==> src/rtl/regfile_sb_pkg.sv <==
// Shared LC-3b datapath types used by the register file, its interface and the operand muxes.
package lc3b_types;
    localparam int WORD_W = 16;
    localparam int NREGS  = 8;

    typedef logic [WORD_W-1:0] lc3b_word;
    typedef logic [2:0]        lc3b_reg;
endpackage

==> src/rtl/regfile_sb_if.sv <==
// Decode/write-back side bundle of the scoreboarded register file.
interface regfile_sb_if;
    import lc3b_types::*;

    logic       wb_load;
    lc3b_reg    wb_dest;
    lc3b_word   wb_data;
    lc3b_reg    src1;
    lc3b_reg    src2;
    logic       use1;
    logic       use2;
    logic       issue_valid;
    logic       issue_load;
    lc3b_reg    issue_dest;
    logic       flush;
    lc3b_word   rd_data1;
    lc3b_word   rd_data2;
    logic       stall;
    logic [7:0] busy;

    modport master (
        output wb_load, wb_dest, wb_data, src1, src2, use1, use2,
               issue_valid, issue_load, issue_dest, flush,
        input  rd_data1, rd_data2, stall, busy
    );

    modport slave (
        input  wb_load, wb_dest, wb_data, src1, src2, use1, use2,
               issue_valid, issue_load, issue_dest, flush,
        output rd_data1, rd_data2, stall, busy
    );
endinterface

==> src/rtl/regfile_sb_mux8.sv <==
// Generic 8:1 word multiplexer used for the operand read ports.
module mux8 #(
    parameter int width = 16
) (
    input  logic [2:0]       sel,
    input  logic [width-1:0] a,
    input  logic [width-1:0] b,
    input  logic [width-1:0] c,
    input  logic [width-1:0] d,
    input  logic [width-1:0] e,
    input  logic [width-1:0] f,
    input  logic [width-1:0] g,
    input  logic [width-1:0] h,
    output logic [width-1:0] out
);
    always_comb begin
        out = a;
        case (sel)
            3'd0: out = a;
            3'd1: out = b;
            3'd2: out = c;
            3'd3: out = d;
            3'd4: out = e;
            3'd5: out = f;
            3'd6: out = g;
            3'd7: out = h;
            default: out = a;
        endcase
    end
endmodule

==> src/rtl/regfile_sb.sv <==
// 8 x 16-bit register file with write-through read bypass and a per-register busy
// scoreboard that stalls issue on RAW and WAW hazards.
module regfile_sb
    import lc3b_types::*;
#(
    parameter int width = WORD_W
) (
    input  logic         clk,
    input  logic         rst_n,
    regfile_sb_if.slave  rf
);
    logic [width-1:0] r_regs [NREGS];
    logic [7:0]       r_busy;

    logic [7:0]       w_busy_nxt;
    logic [width-1:0] w_mux1;
    logic [width-1:0] w_mux2;
    logic             w_hit1;
    logic             w_hit2;
    logic             w_hitd;
    logic             w_haz1;
    logic             w_haz2;
    logic             w_waw;
    logic             w_stall;
    logic             w_accept;

    // A write-back in the current cycle both bypasses the read and releases the hazard.
    assign w_hit1 = rf.wb_load && (rf.wb_dest == rf.src1);
    assign w_hit2 = rf.wb_load && (rf.wb_dest == rf.src2);
    assign w_hitd = rf.wb_load && (rf.wb_dest == rf.issue_dest);

    assign w_haz1   = rf.use1 && r_busy[rf.src1] && !w_hit1;
    assign w_haz2   = rf.use2 && r_busy[rf.src2] && !w_hit2;
    assign w_waw    = rf.issue_load && r_busy[rf.issue_dest] && !w_hitd;
    assign w_stall  = rf.issue_valid && !rf.flush && (w_haz1 || w_haz2 || w_waw);
    assign w_accept = rf.issue_valid && !w_stall && !rf.flush;

    mux8 #(.width(width)) u_mux1 (
        .sel(rf.src1),
        .a(r_regs[0]), .b(r_regs[1]), .c(r_regs[2]), .d(r_regs[3]),
        .e(r_regs[4]), .f(r_regs[5]), .g(r_regs[6]), .h(r_regs[7]),
        .out(w_mux1)
    );

    mux8 #(.width(width)) u_mux2 (
        .sel(rf.src2),
        .a(r_regs[0]), .b(r_regs[1]), .c(r_regs[2]), .d(r_regs[3]),
        .e(r_regs[4]), .f(r_regs[5]), .g(r_regs[6]), .h(r_regs[7]),
        .out(w_mux2)
    );

    assign rf.rd_data1 = w_hit1 ? rf.wb_data : w_mux1;
    assign rf.rd_data2 = w_hit2 ? rf.wb_data : w_mux2;
    assign rf.stall    = w_stall;
    assign rf.busy     = r_busy;

    // Set is applied after clear so a new producer keeps ownership of its destination.
    always_comb begin
        w_busy_nxt = r_busy;
        if (rf.flush) begin
            w_busy_nxt = '0;
        end else begin
            if (rf.wb_load)
                w_busy_nxt[rf.wb_dest] = 1'b0;
            if (w_accept && rf.issue_load)
                w_busy_nxt[rf.issue_dest] = 1'b1;
        end
    end

    always_ff @(posedge clk or negedge rst_n) begin
        if (!rst_n) begin
            r_busy <= '0;
            for (int i = 0; i < NREGS; i++)
                r_regs[i] <= '0;
        end else begin
            r_busy <= w_busy_nxt;
            if (rf.wb_load)
                r_regs[rf.wb_dest] <= rf.wb_data;
        end
    end
endmodule

==> src/flat_wrapper.sv <==
// flat-port wrapper written by rule: the top's interface ports become plain ports
module regfile_sb_flat import lc3b_types::*;
#(
    parameter int width = WORD_W
)
  (clk, rst_n, rf_wb_load, rf_wb_dest, rf_wb_data, rf_src1, rf_src2, rf_use1, rf_use2, rf_issue_valid, rf_issue_load, rf_issue_dest, rf_flush, rf_rd_data1, rf_rd_data2, rf_stall, rf_busy);
  regfile_sb_if rf_i ();
  input  logic clk;
  input  logic rst_n;
  input wire logic [$bits(rf_i.wb_load)-1:0] rf_wb_load;
  input wire logic [$bits(rf_i.wb_dest)-1:0] rf_wb_dest;
  input wire logic [$bits(rf_i.wb_data)-1:0] rf_wb_data;
  input wire logic [$bits(rf_i.src1)-1:0] rf_src1;
  input wire logic [$bits(rf_i.src2)-1:0] rf_src2;
  input wire logic [$bits(rf_i.use1)-1:0] rf_use1;
  input wire logic [$bits(rf_i.use2)-1:0] rf_use2;
  input wire logic [$bits(rf_i.issue_valid)-1:0] rf_issue_valid;
  input wire logic [$bits(rf_i.issue_load)-1:0] rf_issue_load;
  input wire logic [$bits(rf_i.issue_dest)-1:0] rf_issue_dest;
  input wire logic [$bits(rf_i.flush)-1:0] rf_flush;
  output wire logic [$bits(rf_i.rd_data1)-1:0] rf_rd_data1;
  output wire logic [$bits(rf_i.rd_data2)-1:0] rf_rd_data2;
  output wire logic [$bits(rf_i.stall)-1:0] rf_stall;
  output wire logic [$bits(rf_i.busy)-1:0] rf_busy;
  assign rf_i.wb_load = rf_wb_load;
  assign rf_i.wb_dest = rf_wb_dest;
  assign rf_i.wb_data = rf_wb_data;
  assign rf_i.src1 = rf_src1;
  assign rf_i.src2 = rf_src2;
  assign rf_i.use1 = rf_use1;
  assign rf_i.use2 = rf_use2;
  assign rf_i.issue_valid = rf_issue_valid;
  assign rf_i.issue_load = rf_issue_load;
  assign rf_i.issue_dest = rf_issue_dest;
  assign rf_i.flush = rf_flush;
  assign rf_rd_data1 = rf_i.rd_data1;
  assign rf_rd_data2 = rf_i.rd_data2;
  assign rf_stall = rf_i.stall;
  assign rf_busy = rf_i.busy;
  regfile_sb #(.width(width)) u_core (.clk(clk), .rst_n(rst_n), .rf(rf_i));
endmodule
==> config.mk <==
export PLATFORM = ihp-sg13g2
export DESIGN_NAME = regfile_sb_flat
export DESIGN_NICKNAME = d
export VERILOG_FILES = /design/src/rtl/regfile_sb_pkg.sv /design/src/rtl/regfile_sb_if.sv /design/src/rtl/regfile_sb_mux8.sv /design/src/rtl/regfile_sb.sv /design/src/flat_wrapper.sv
export SDC_FILE = /design/constraint.sdc
export NUM_CORES = 1
export LEC_CHECK = 0
export BUFFER_PORTS_ARGS = -buffer_cell sg13g2_buf_2
export CORE_ASPECT_RATIO = 0.8
export CORE_MARGIN = 20
export CORE_UTILIZATION = 50
export DETAILED_ROUTE_END_ITERATION = 12
export GPL_ROUTABILITY_DRIVEN = 0
export PLACE_DENSITY = 0.71
export SYNTH_ARGS = -nofsm -noshare
export SYNTH_HDL_FRONTEND = slang
export SYNTH_SLANG_ARGS = --single-unit
==> constraint.sdc <==
create_clock -name clk -period 1.5 [get_ports clk]
set_input_delay 0.075 -clock clk [delete_from_list [all_inputs] [get_ports clk]]
set_output_delay 0.075 -clock clk [all_outputs]
set_load 0.03 [all_outputs]
==> impl_metrics.tcl, run 1 <==
set metrics [dict create \
    ff_latch_area_sq_um 6660 \
    antenna_found_initial 0 \
    violations "fanout limit" \
    detail_route.wirelength_microns 34800 \
    max_fanout_violation_count 1 \
    maxSlewHeadroom_pct 77.5 \
    design.portCount 77 \
    fillCellCount 1368 \
    post_synth_most_frequent_cells "sg13g2_mux2_1 (165), sg13g2_dfrbpq_1 (136), sg13g2_a21oi_1 (59)" \
    finalHoldViolCount 0 \
    fin_skew_ns 0.00123 \
    swShare_pct 21.1 \
    groute.layer.metal4.usage_pct 0.518 \
    endpoint_kind "output port" \
    critPathSlowestCell "sg13g2_dfrbpq_1" \
    synthesis.nets 763 \
    count_of_input_and_output_buffers 76 \
    netlist_area_sq_um 14800 \
    cell_type_contributing_the_most_total_cell_area_after_synthesis "sg13g2_dfrbpq_1" \
    detailedRoute.firstPassIterationCount 5 \
    peak_supply_drop_v 0.00774 \
    route.detailed.wl_per_inst_microns 38.0 \
    seq_cells_post_synth 136 \
    part_of_the_cycle_the_worst_path_needs_pct 92.9 \
    use_metal2_pct 25.3 \
    regToRegStartpoint "u_core.rf.busy[7]" \
    wl_metal3_microns 15900 \
    drc 0 \
    worst_hold_path.num_cells 3 \
    design.core.area_sq_um 28300 \
    r2r_setup_slack_ns 0.37 \
    drive_gt1_share_pct 18.1 \
    multi_input_area_sq_um 7070 \
    clkSlewWorstSetupHoldPaths_ns 0.03 \
    worst_path_largest_cell_delay_ns 0.24 \
    timing.rr.end "u_core.rf.busy[5]" \
    synth-seq-area-share_pct 45.1 \
    yosysWarnings 1 \
    metal2_length_microns 17100 \
    area_growth_pct 16.8 \
    path_depth 6 \
    global_route.usage.total_pct 10.3 \
    power_frac_comb_pct 15.2 \
    starting_density_of_the_core_pct 52.2 \
    worstHoldStart "rf_issue_dest[2]" \
    maximum_number_of_pins_on_one_net_before_global_route_repair 17 \
    postSynthCellCount 727 \
    max_cap_viol_count 0 \
    critPathKind "flip-flop to output port" \
    power.share.sequential_pct 49.1 \
    dp_hpwl_microns 26000 \
    die_h_microns 194 \
    die-area_sq_um 45000 \
    critical_path_required_ns 1.42 \
    clock_buffer_depth 3 \
    setup_repair_after_global_routing_missed_its_margin "no" \
    fin_tns_setup_ns 0 \
    cp_num_buf_inv 1 \
    mean_instance_size_in_the_synthesized_netlist_sq_um 20.3 \
    worstSetupStartpointType "flip-flop" \
    p_leak_uw 0.833 \
    diodes 0 \
    taps 0 \
    achievable-frequency_mhz 718 \
    synth_top_cells_by_area "sg13g2_dfrbpq_1 (45%), sg13g2_mux2_1 (20%), sg13g2_mux4_1 (8.0%), sg13g2_a21oi_1 (3.6%), sg13g2_a22oi_1 (2.6%)" \
    status "finished with violations" \
    synth_largest_type_area_fraction_pct 45.1 \
    timing.final.setup_violations 0 \
    final_critical_path_setup_slack_ns 0.107 \
    detail-route-antenna-nets 0 \
    metal4RoutedLength_microns 1830 \
    worstMarginPinSlew_ns 0.565 \
    cts_buffers 49 \
    initialDrtViolationCount 539 \
    cell_type_group_with_the_largest_total_delay_on_the_critical_path "compound AO/OA/AOI/OAI gates" \
    power_report.internal_total_uw 10000 \
    first_global_vias 6950 \
    synth_most_common_cell "sg13g2_mux2_1" \
    stdcell_count 916 \
    worst-endpoint-arrival_ns 1.32 \
    route.vias.total 6652 \
    layout.nets 946 \
    hold_path_class "input pin to flip-flop" \
    route.detailed.vias_per_inst 7.26 \
    dp_worst_setup_slack_ns 0.0225 \
    grt_overflow_total 0 \
    numPlacedInstances 850 \
    wire_length_of_the_first_global_routing_pass_microns 53100 \
    grt-busiest-layer "Metal2" \
    power_frac_clock_pct 35.7 \
    synth_top_flop_cell "sg13g2_dfrbpq_1" \
    clockRootBuffer "sg13g2_buf_8" \
    holdPathEnd "u_core.rf.busy[1]" \
    fin_crit_ns 1.39 \
    ff2ff_path_depth 6 \
    synth.distinct_cells 30 \
    clk-insertion-delay-late_ns 0.37 \
    p_switching_uw 2680 \
    cts_sinks 136 \
    power-per-cell-area_nw_per_um2 736 \
    timing_max_transition_violations_final 0 \
    placement_rows 39 \
    path_cells "nand2b_1, o21ai_1, a221oi_1, a22oi_1, a21oi_1, buf_2" \
    worst-path-max-fanout 5 \
    grt_util_metal3_pct 16.6 \
    ctsHtreeMaxLevel 5 \
    cts_tree "done" \
    die_x_microns 232 \
]
final cells by class:
class / count / share of cell area, %
Clock inverter: 8 / 0.252
Clock buffer: 49 / 8.72
Inverter: 20 / 0.631
Sequential cell: 136 / 38.6
Timing Repair Buffer: 210 / 10.8
Multi-Input combinational cell: 493 / 41.0
state kept, by name, summed over array words and instances (netlist names):
signal	count
u_core.r_regs	128
u_core.rf.busy	8
cell usage in the layout, fill, tap and decap left out, types with 2 or more instances in the layout:
master / instances
sg13g2_a22oi_1: 35
sg13g2_nor2b_1: 22
sg13g2_buf_8: 38
sg13g2_buf_4: 6
sg13g2_nand4_1: 3
sg13g2_nand2b_1: 8
sg13g2_nor2b_2: 4
sg13g2_a221oi_1: 17
sg13g2_buf_1: 96
sg13g2_dlygate4sd3_1: 4
sg13g2_buf_2: 99
sg13g2_nor2_1: 48
sg13g2_mux2_1: 165
sg13g2_and2_1: 22
sg13g2_nand3_1: 5
sg13g2_buf_16: 16
sg13g2_mux4_1: 31
sg13g2_nor4_1: 8
sg13g2_dfrbpq_1: 136
sg13g2_and3_1: 3
sg13g2_inv_1: 28
sg13g2_o21ai_1: 20
sg13g2_xnor2_1: 9
sg13g2_nand3b_1: 2
sg13g2_a21o_1: 9
sg13g2_nor3_1: 5
sg13g2_a21oi_1: 59
sg13g2_nand2_1: 14
per-layer routing:
metal / part of all wire (%) / up-vias
Metal5: 0.063 / -
Metal4: 5.3 / 5
Metal3: 46 / 259
Metal2: 49 / 3223
Metal1: - / 3165
power by group through the flow:
stage	Sequential, uW	Clock (uW)	Combinational, uW
after global placement	6210	0	1860
final	6240	4530	1930
after CTS	6230	4520	1930
after floorplan	6100	0	1410
after detailed placement	6260	0	1900
after global routing	6290	4720	2080
per-stage QoR:
step | hold WS, ns | utilization, % | power, uW | cell area [sq um]
after global routing | 0.0530 | 61.0 | 13100 | 17300
after CTS | 0.0452 | 60.8 | 12700 | 17200
after floorplan | 0.172 | - | 7520 | 14800
after global placement | 0.291 | 55.1 | 8070 | 15600
after detailed placement | 0.290 | 55.1 | 8160 | 15600
final | 0.0575 | 61.0 | 12700 | 17300
repair_timing:
item	4_1_cts	5_1_grt
setup buffers	0	5
gates resized for setup	0	0
endpoints found under the hold margin	8	0
setup endpoints to repair	0	1
hold buffers	4	0
kinds of logic (layout without fill, tap and decap cells):
| family | Yosys count | in the layout | synth area share (%) |
|---|---|---|---|
| multiplexers | 196 | 196 | 28.3 |
| AND/OR/NAND/NOR | 148 | 148 | 8.87 |
| AO/OA/AOI/OAI | 140 | 140 | 9.86 |
| flip-flops | 136 | 136 | 45.1 |
| buffers and inverters | 98 | 287 | 7.04 |
| XOR/XNOR | 9 | 9 | 0.884 |
worst reg2reg max path: cells and delay by family, from the launching register on:
family	cells	stage delay [ns]
AOI/OAI and AO/OA	2	0.31
buffers and inverters	1	0.10
and+or+nand+nor	2	0.25
DFF	1	0.22
muxes	1	0.14
how the worst max path moves through the flow:
| stage | startpoint | endpoint | slack (ns) |
|---|---|---|---|
| after floorplan | u_core.rf.busy[5] | rf_stall | 0.44 |
| after global placement | rf_wb_dest[0] | u_core.r_regs[65] | 0.04 |
| after detailed placement | rf_wb_dest[0] | u_core.r_regs[66] | 0.02 |
| after CTS | u_core.rf.busy[0] | rf_stall | 0.06 |
| after global routing | u_core.rf.busy[0] | rf_stall | 0.004 |
| final | u_core.rf.busy[7] | rf_stall | 0.11 |
(Power assumes the default switching activity.)
==> run 2: changes to the inputs <==
--- a/config.mk
+++ b/config.mk
@@ -8,10 +8,10 @@
 export BUFFER_PORTS_ARGS = -buffer_cell sg13g2_buf_2
 export CORE_ASPECT_RATIO = 0.8
 export CORE_MARGIN = 20
-export CORE_UTILIZATION = 50
+export CORE_UTILIZATION = 60
 export DETAILED_ROUTE_END_ITERATION = 12
 export GPL_ROUTABILITY_DRIVEN = 0
-export PLACE_DENSITY = 0.71
+export PLACE_DENSITY = 0.83
 export SYNTH_ARGS = -nofsm -noshare
 export SYNTH_HDL_FRONTEND = slang
 export SYNTH_SLANG_ARGS = --single-unit
==> constraint.sdc (replaced) <==
create_clock -name clk -period 1.47 [get_ports clk]
set_input_delay 0.0735 -clock clk [delete_from_list [all_inputs] [get_ports clk]]
set_output_delay 0.0735 -clock clk [all_outputs]
set_load 0.03 [all_outputs]
==> run 2 against run 1 <==
  * The flow still finishes with violations (fanout limit)
  * Final cell count grew 0.22%
  * Total power grew 2.4%
  * Critical path depth is the same
  * Clock skew grew 0.0016 ns
  * Clock power grew 2%
  * Sequential share of layout area shrank 0.066 points
  * Die area shrank 14%
  * Hold slack lost 0.025 ns
  * Core utilization grew 12 points
  * Register-to-register slack lost 0.11 ns
  * Combinational power grew 3%
  * Non-clock buffer count grew 2
  * Highest routed layer unchanged
==> impl_metrics.tcl, run 2 (synthesized netlist as in run 1, its figures left out) <==
set metrics [dict create \
    status "finished with violations" \
    violations "fanout limit" \
    route.detailed.wl_per_inst_microns 37.8 \
    max_cap_viol_count 0 \
    grt_util_metal3_pct 18.6 \
    endpoint_kind "output port" \
    global_route.usage.total_pct 11.9 \
    p_leak_uw 0.559 \
    fin_crit_ns 1.40 \
    fin_area_sq_um 17300 \
    grt-busiest-layer "Metal2" \
    hold_path_class "input pin to flip-flop" \
    path_cells "mux2_1, a22oi_1, inv_1, a221oi_1, a21oi_1, buf_2" \
    timing.rr.end "u_core.rf.busy[2]" \
    finalHoldViolCount 0 \
    first_global_vias 6880 \
    maxSlewHeadroom_pct 75.8 \
    peak_supply_drop_v 0.0137 \
    maximum_number_of_pins_on_one_net_before_global_route_repair 17 \
    clkSlewWorstSetupHoldPaths_ns 0.03 \
    clockRootBuffer "sg13g2_buf_8" \
    groute.layer.metal4.usage_pct 0.634 \
    worst_hold_path.num_cells 3 \
    detail_route.wirelength_microns 34700 \
    die_x_microns 215 \
    initialDrtViolationCount 546 \
    clk-insertion-delay-late_ns 0.36 \
    drc 0 \
    diodes 0 \
    largest_register_ffs 128 \
    worstMarginPinSlew_ns 0.606 \
    die-area_sq_um 38900 \
    design.portCount 77 \
    holdPathEnd "u_core.rf.busy[0]" \
    grt_overflow_total 0 \
    part_of_the_cycle_the_worst_path_needs_pct 95.1 \
    power.share.sequential_pct 49.0 \
    area_growth_pct 17.1 \
    worst-path-max-fanout 3 \
    placement_rows 36 \
    drive_gt1_share_pct 17.4 \
    power-per-cell-area_nw_per_um2 752 \
    detail-route-antenna-nets 0 \
    swShare_pct 21.3 \
    r2r_setup_slack_ns 0.26 \
    route.vias.total 6790 \
    cts_tree "done" \
    power_report.internal_total_uw 10200 \
    worst-endpoint-arrival_ns 1.32 \
    achievable-frequency_mhz 715 \
    taps 0 \
    layout.nets 948 \
    critPathKind "flip-flop to output port" \
    regToRegStartpoint "u_core.rf.busy[0]" \
    clock_buffer_depth 3 \
    power_frac_clock_pct 35.6 \
    use_metal2_pct 29.2 \
    fin_tns_setup_ns 0 \
    setup_repair_after_global_routing_missed_its_margin "yes" \
    design.core.area_sq_um 23800 \
    worst_path_largest_cell_delay_ns 0.24 \
    critical_path_required_ns 1.40 \
    power_frac_comb_pct 15.3 \
    dp_hpwl_microns 25300 \
    ff2ff_path_depth 7 \
    timing_max_transition_violations_final 0 \
    worstHoldStart "rf_issue_dest[1]" \
    ctsHtreeMaxLevel 5 \
    max_fanout_violation_count 1 \
    count_of_input_and_output_buffers 76 \
    die_h_microns 180 \
    top_register "u_core.r_regs" \
    cts_sinks 136 \
    cts_buffers 49 \
    starting_density_of_the_core_pct 62.0 \
    leading_cell_type_in_the_layout_fill_and_taps_excluded "sg13g2_mux2_1" \
    fin_hold_ws_ns 0.0329 \
    fin_skew_ns 0.00287 \
    worstSetupStartpointType "flip-flop" \
    critPathSlowestCell "sg13g2_a221oi_1" \
    antenna_found_initial 0 \
    p_switching_uw 2770 \
    wire_length_of_the_first_global_routing_pass_microns 52600 \
    route.detailed.vias_per_inst 7.40 \
    layout_common_cells "sg13g2_mux2_1 (165), sg13g2_dfrbpq_1 (133), sg13g2_buf_1 (105)" \
    timing.final.setup_violations 0 \
    placed_cell_area_sq_um 15600 \
    detailedRoute.firstPassIterationCount 5 \
]
-- run 2: cell type report --
type	count	area, sq um
fillers	982	6540
flip-flops and latches	136	6670
multi-input cells	493	7070
clock buffers	49	1500
inverters	20	109
repair buffers	212	1900
clock inverters	8	43.5
-- run 2: power groups by stage --
stage / combinational, uW / clock (uW) / sequential, uW
after floorplan: 1440 / 0 / 6230
after CTS: 1980 / 4630 / 6370
after global placement: 1870 / 0 / 6340
after detailed placement: 1940 / 0 / 6390
after global routing: 2130 / 4820 / 6430
final: 1990 / 4640 / 6380
-- run 2: worst max-delay path, delay by kind of cell (launching register included) --
kind | cells | cell delay, ns
AOI/OAI and AO/OA | 3 | 0.45
DFF | 1 | 0.19
buffers and inverters | 2 | 0.19
muxes | 1 | 0.12
-- run 2: repair_timing --
action                     in CTS  in global routing
setup buffers                   1                  3
hold buffers                    6                  0
setup endpoints to repair       1                  2
pin swaps                       1                  4
gates resized for setup         0                  3
hold endpoints to repair        9                  0
gates cloned                    0                  0
-- run 2: how the worst max path moves through the flow --
stage	start	to	slack, ns	cells after the start
2_1_floorplan	u_core.rf.busy[5]	rf_stall	0.41	6
3_3_place_gp	rf_wb_dest[1]	u_core.rf.busy[4]	0.19	7
3_5_place_dp	rf_src1[2]	rf_rd_data1[7]	0.15	7
4_1_cts	u_core.rf.busy[3]	rf_stall	0.04	6
5_1_grt	u_core.r_regs[37]	rf_rd_data1[5]	-0.03	6
6_report	u_core.r_regs[5]	rf_rd_data1[5]	0.07	6
-- run 2: per-layer routing --
layer | routed length [microns] | up-vias
Metal1 | - | 3163
Metal2 | 17700 | 3305
Metal3 | 15100 | 316
Metal4 | 1790 | 6
Metal5 | 24 | -
-- run 2: per-stage QoR --
step	std cells	total power (uW)	worst slack (ns)	util, %
final	918	13000	0.0721	72.6
after global routing	918	13400	-0.0267	72.6
after CTS	915	13000	0.0427	72.5
after detailed placement	851	8320	0.149	65.5
after global placement	851	8220	0.189	65.5
after floorplan	727	7670	0.412	-
==> run 3: changes to the inputs <==
--- a/config.mk
+++ b/config.mk
@@ -11,6 +11,7 @@
 export CORE_UTILIZATION = 60
 export DETAILED_ROUTE_END_ITERATION = 12
 export GPL_ROUTABILITY_DRIVEN = 0
+export GPL_TIMING_DRIVEN = 0
 export PLACE_DENSITY = 0.83
 export SYNTH_ARGS = -nofsm -noshare
 export SYNTH_HDL_FRONTEND = slang
==> run 3 against run 2 <==
  * The flow still finishes with violations (fanout limit)
  * First-iteration DRC count increased by 38%
  * Via count up 10%
  * Critical path depth up 5
  * Final cell count up 3.1%
  * Die area unchanged
  * Setup slack worse by 0.054 ns
  * Cell area up 4.9%
  * Maximum frequency decreased by 3.7%
  * Critical path type is now input pin to output port
  * Largest cell class unchanged
  * Largest power group unchanged
==> impl_metrics.tcl, run 3 (synthesized netlist as in run 1, its figures left out) <==
set metrics [dict create \
    drive_gt1_share_pct 21.6 \
    ctsHtreeMaxLevel 5 \
    taps 0 \
    design.portCount 77 \
    worst-path-max-fanout 8 \
    fin_skew_ns 0.00362 \
    path_cells "buf_2, buf_4, buf_4, buf_4, buf_8, mux2_1, a22oi_1, o21ai_1, nor2_1, a21oi_2, buf_8" \
    area_growth_pct 22.9 \
    die-area_sq_um 38900 \
    max_cap_viol_count 0 \
    route.vias.total 7477 \
    status "finished with violations" \
    power-per-cell-area_nw_per_um2 730 \
    critPathKind "input pin to output port" \
    endpoint_kind "output port" \
    wire_length_of_the_first_global_routing_pass_microns 60500 \
    route.detailed.wl_per_inst_microns 44.1 \
    part_of_the_cycle_the_worst_path_needs_pct 98.7 \
    count_of_input_and_output_buffers 50 \
    timing_max_transition_violations_final 0 \
    critPathSlowestCell "sg13g2_mux2_1" \
    initialDrtViolationCount 756 \
    fin_crit_ns 1.45 \
    clock_buffer_depth 3 \
    worstSetupStartpointType "input pin" \
    detail-route-antenna-nets 0 \
    p_leak_uw 0.536 \
    fillCellCount 883 \
    top_register "u_core.r_regs" \
    fin_util_pct 76.2 \
    final_critical_path_setup_slack_ns 0.0184 \
    maxSlewHeadroom_pct 84.0 \
    worst_path_largest_cell_delay_ns 0.19 \
    clkSlewWorstSetupHoldPaths_ns 0.03 \
    cp_num_buf_inv 6 \
    first_global_vias 7221 \
    path_common_cell "sg13g2_buf_4" \
    global_route.usage.total_pct 14.1 \
    design.core.area_sq_um 23800 \
    starting_density_of_the_core_pct 62.0 \
    antenna_found_initial 0 \
    timing.final.setup_violations 0 \
    diodes 0 \
    achievable-frequency_mhz 689 \
    critical_path_required_ns 1.40 \
    placement_rows 36 \
    cts_buffers 49 \
    violations "fanout limit" \
    drc 0 \
    detailedRoute.firstPassIterationCount 4 \
    route.detailed.vias_per_inst 7.90 \
    layout.nets 976 \
    grt_overflow_total 0 \
    clockRootBuffer "sg13g2_buf_8" \
    finalHoldViolCount 0 \
    cell_type_group_with_the_largest_total_delay_on_the_critical_path "buffers and inverters" \
    cts_sinks 136 \
    max_fanout_violation_count 1 \
    largest_register_ffs 128 \
    cts_tree "done" \
    dp_hpwl_microns 29700 \
    peak_supply_drop_v 0.00869 \
    clk-insertion-delay-late_ns 0.37 \
    die_x_microns 215 \
    worstMarginPinSlew_ns 0.402 \
    detail_route.wirelength_microns 41700 \
    dp_worst_setup_slack_ns -0.840 \
    worst-endpoint-arrival_ns 1.38 \
    hold_path_class "input pin to flip-flop" \
    maximum_number_of_pins_on_one_net_before_global_route_repair 17 \
    leading_cell_type_in_the_layout_fill_and_taps_excluded "sg13g2_mux2_1" \
    layout_common_cells "sg13g2_mux2_1 (165), sg13g2_dfrbpq_1 (130), sg13g2_buf_1 (92)" \
    die_h_microns 180 \
]
## run 3: cell count changes in the layout (fill, tap and decap cells not counted), moves of 3 or more
| cell | before | now |
|---|---|---|
| sg13g2_dfrbpq_2 | 3 | 6 |
| sg13g2_a21oi_1 | 59 | 51 |
| sg13g2_buf_1 | 105 | 92 |
| sg13g2_nor2b_2 | 4 | 7 |
| sg13g2_buf_2 | 91 | 76 |
| sg13g2_buf_8 | 41 | 58 |
| sg13g2_dlygate4sd3_1 | 6 | 19 |
| sg13g2_dfrbpq_1 | 133 | 130 |
| sg13g2_a21oi_2 | 0 | 8 |
| sg13g2_nor2b_1 | 22 | 19 |
| sg13g2_buf_4 | 2 | 27 |
## run 3: timing repair
action | in CTS | in global routing
endpoints found under the setup margin | 33 | 31
endpoints found under the hold margin | 40 | 0
setup buffers | 0 | 7
gates resized for setup | 55 | 32
pin swaps | 2 | 6
hold buffers | 19 | 0
## run 3: per-layer routing
metal	wire length (microns)	GRT usage, %
Metal5	443	0.0545
Metal4	3870	1.52
Metal3	18400	23.1
Metal2	19000	32.5
## run 3: per-stage QoR
stage	cell area (sq um)	hold slack [ns]	power, uW	setup TNS (ns)	instances
floorplan	14800	0.171	7670	0	727
global placement	15200	0.287	8230	-54.55	777
detailed placement	15900	0.290	8400	-23.29	863
CTS	17900	0.00472	13100	0	939
global route	18200	0.0107	13600	-0.0265	946
finish	18200	0.0287	13300	0	946
## run 3: path summary, 6_finish.rpt
kind / endpoint / slack [ns] / start / cells after the start
min reg2reg: u_core.r_regs[108] / 0.32 / u_core.r_regs[108] / 2
max reg2reg: u_core.rf.busy[6] / 0.33 / u_core.rf.busy[2] / 8
max: rf_rd_data1[0] / 0.02 / rf_src1[0] / 11
max in group asynchronous: u_core.r_regs[24] / 0.57 / rst_n / 5
min in group asynchronous: u_core.r_regs[98] / 0.27 / rst_n / 3
min: u_core.rf.busy[0] / 0.03 / rf_wb_dest[1] / 4
## run 3: final cells by class
class / instances / area [sq um] / area share (%)
timing repair buffer: 162 / 1740 / 9.57
sequential: 136 / 6670 / 36.8
clock inverter: 8 / 43.5 / 0.240
inverter: 20 / 111 / 0.610
clock buffer: 49 / 1500 / 8.28
multi-input combinational: 493 / 7130 / 39.3
buffer: 78 / 956 / 5.27
## run 3: worst reg2reg max path, stage delays in order, from the launching register on
cell             delay [ns]
sg13g2_dfrbpq_2        0.21
sg13g2_mux2_1          0.14
sg13g2_nor2b_1         0.07
sg13g2_a221oi_1        0.05
sg13g2_a22oi_1         0.11
sg13g2_buf_4           0.13
sg13g2_buf_16          0.07
sg13g2_buf_1           0.12
sg13g2_a21o_1          0.13
## run 3: where the power goes
part / internal [uW] / total, uW / switching [uW]
logic: 1150 / 2200 / 1050
registers: 5950 / 6390 / 437
clock network: 3240 / 4660 / 1420
total: 10300 / 13300 / 2910
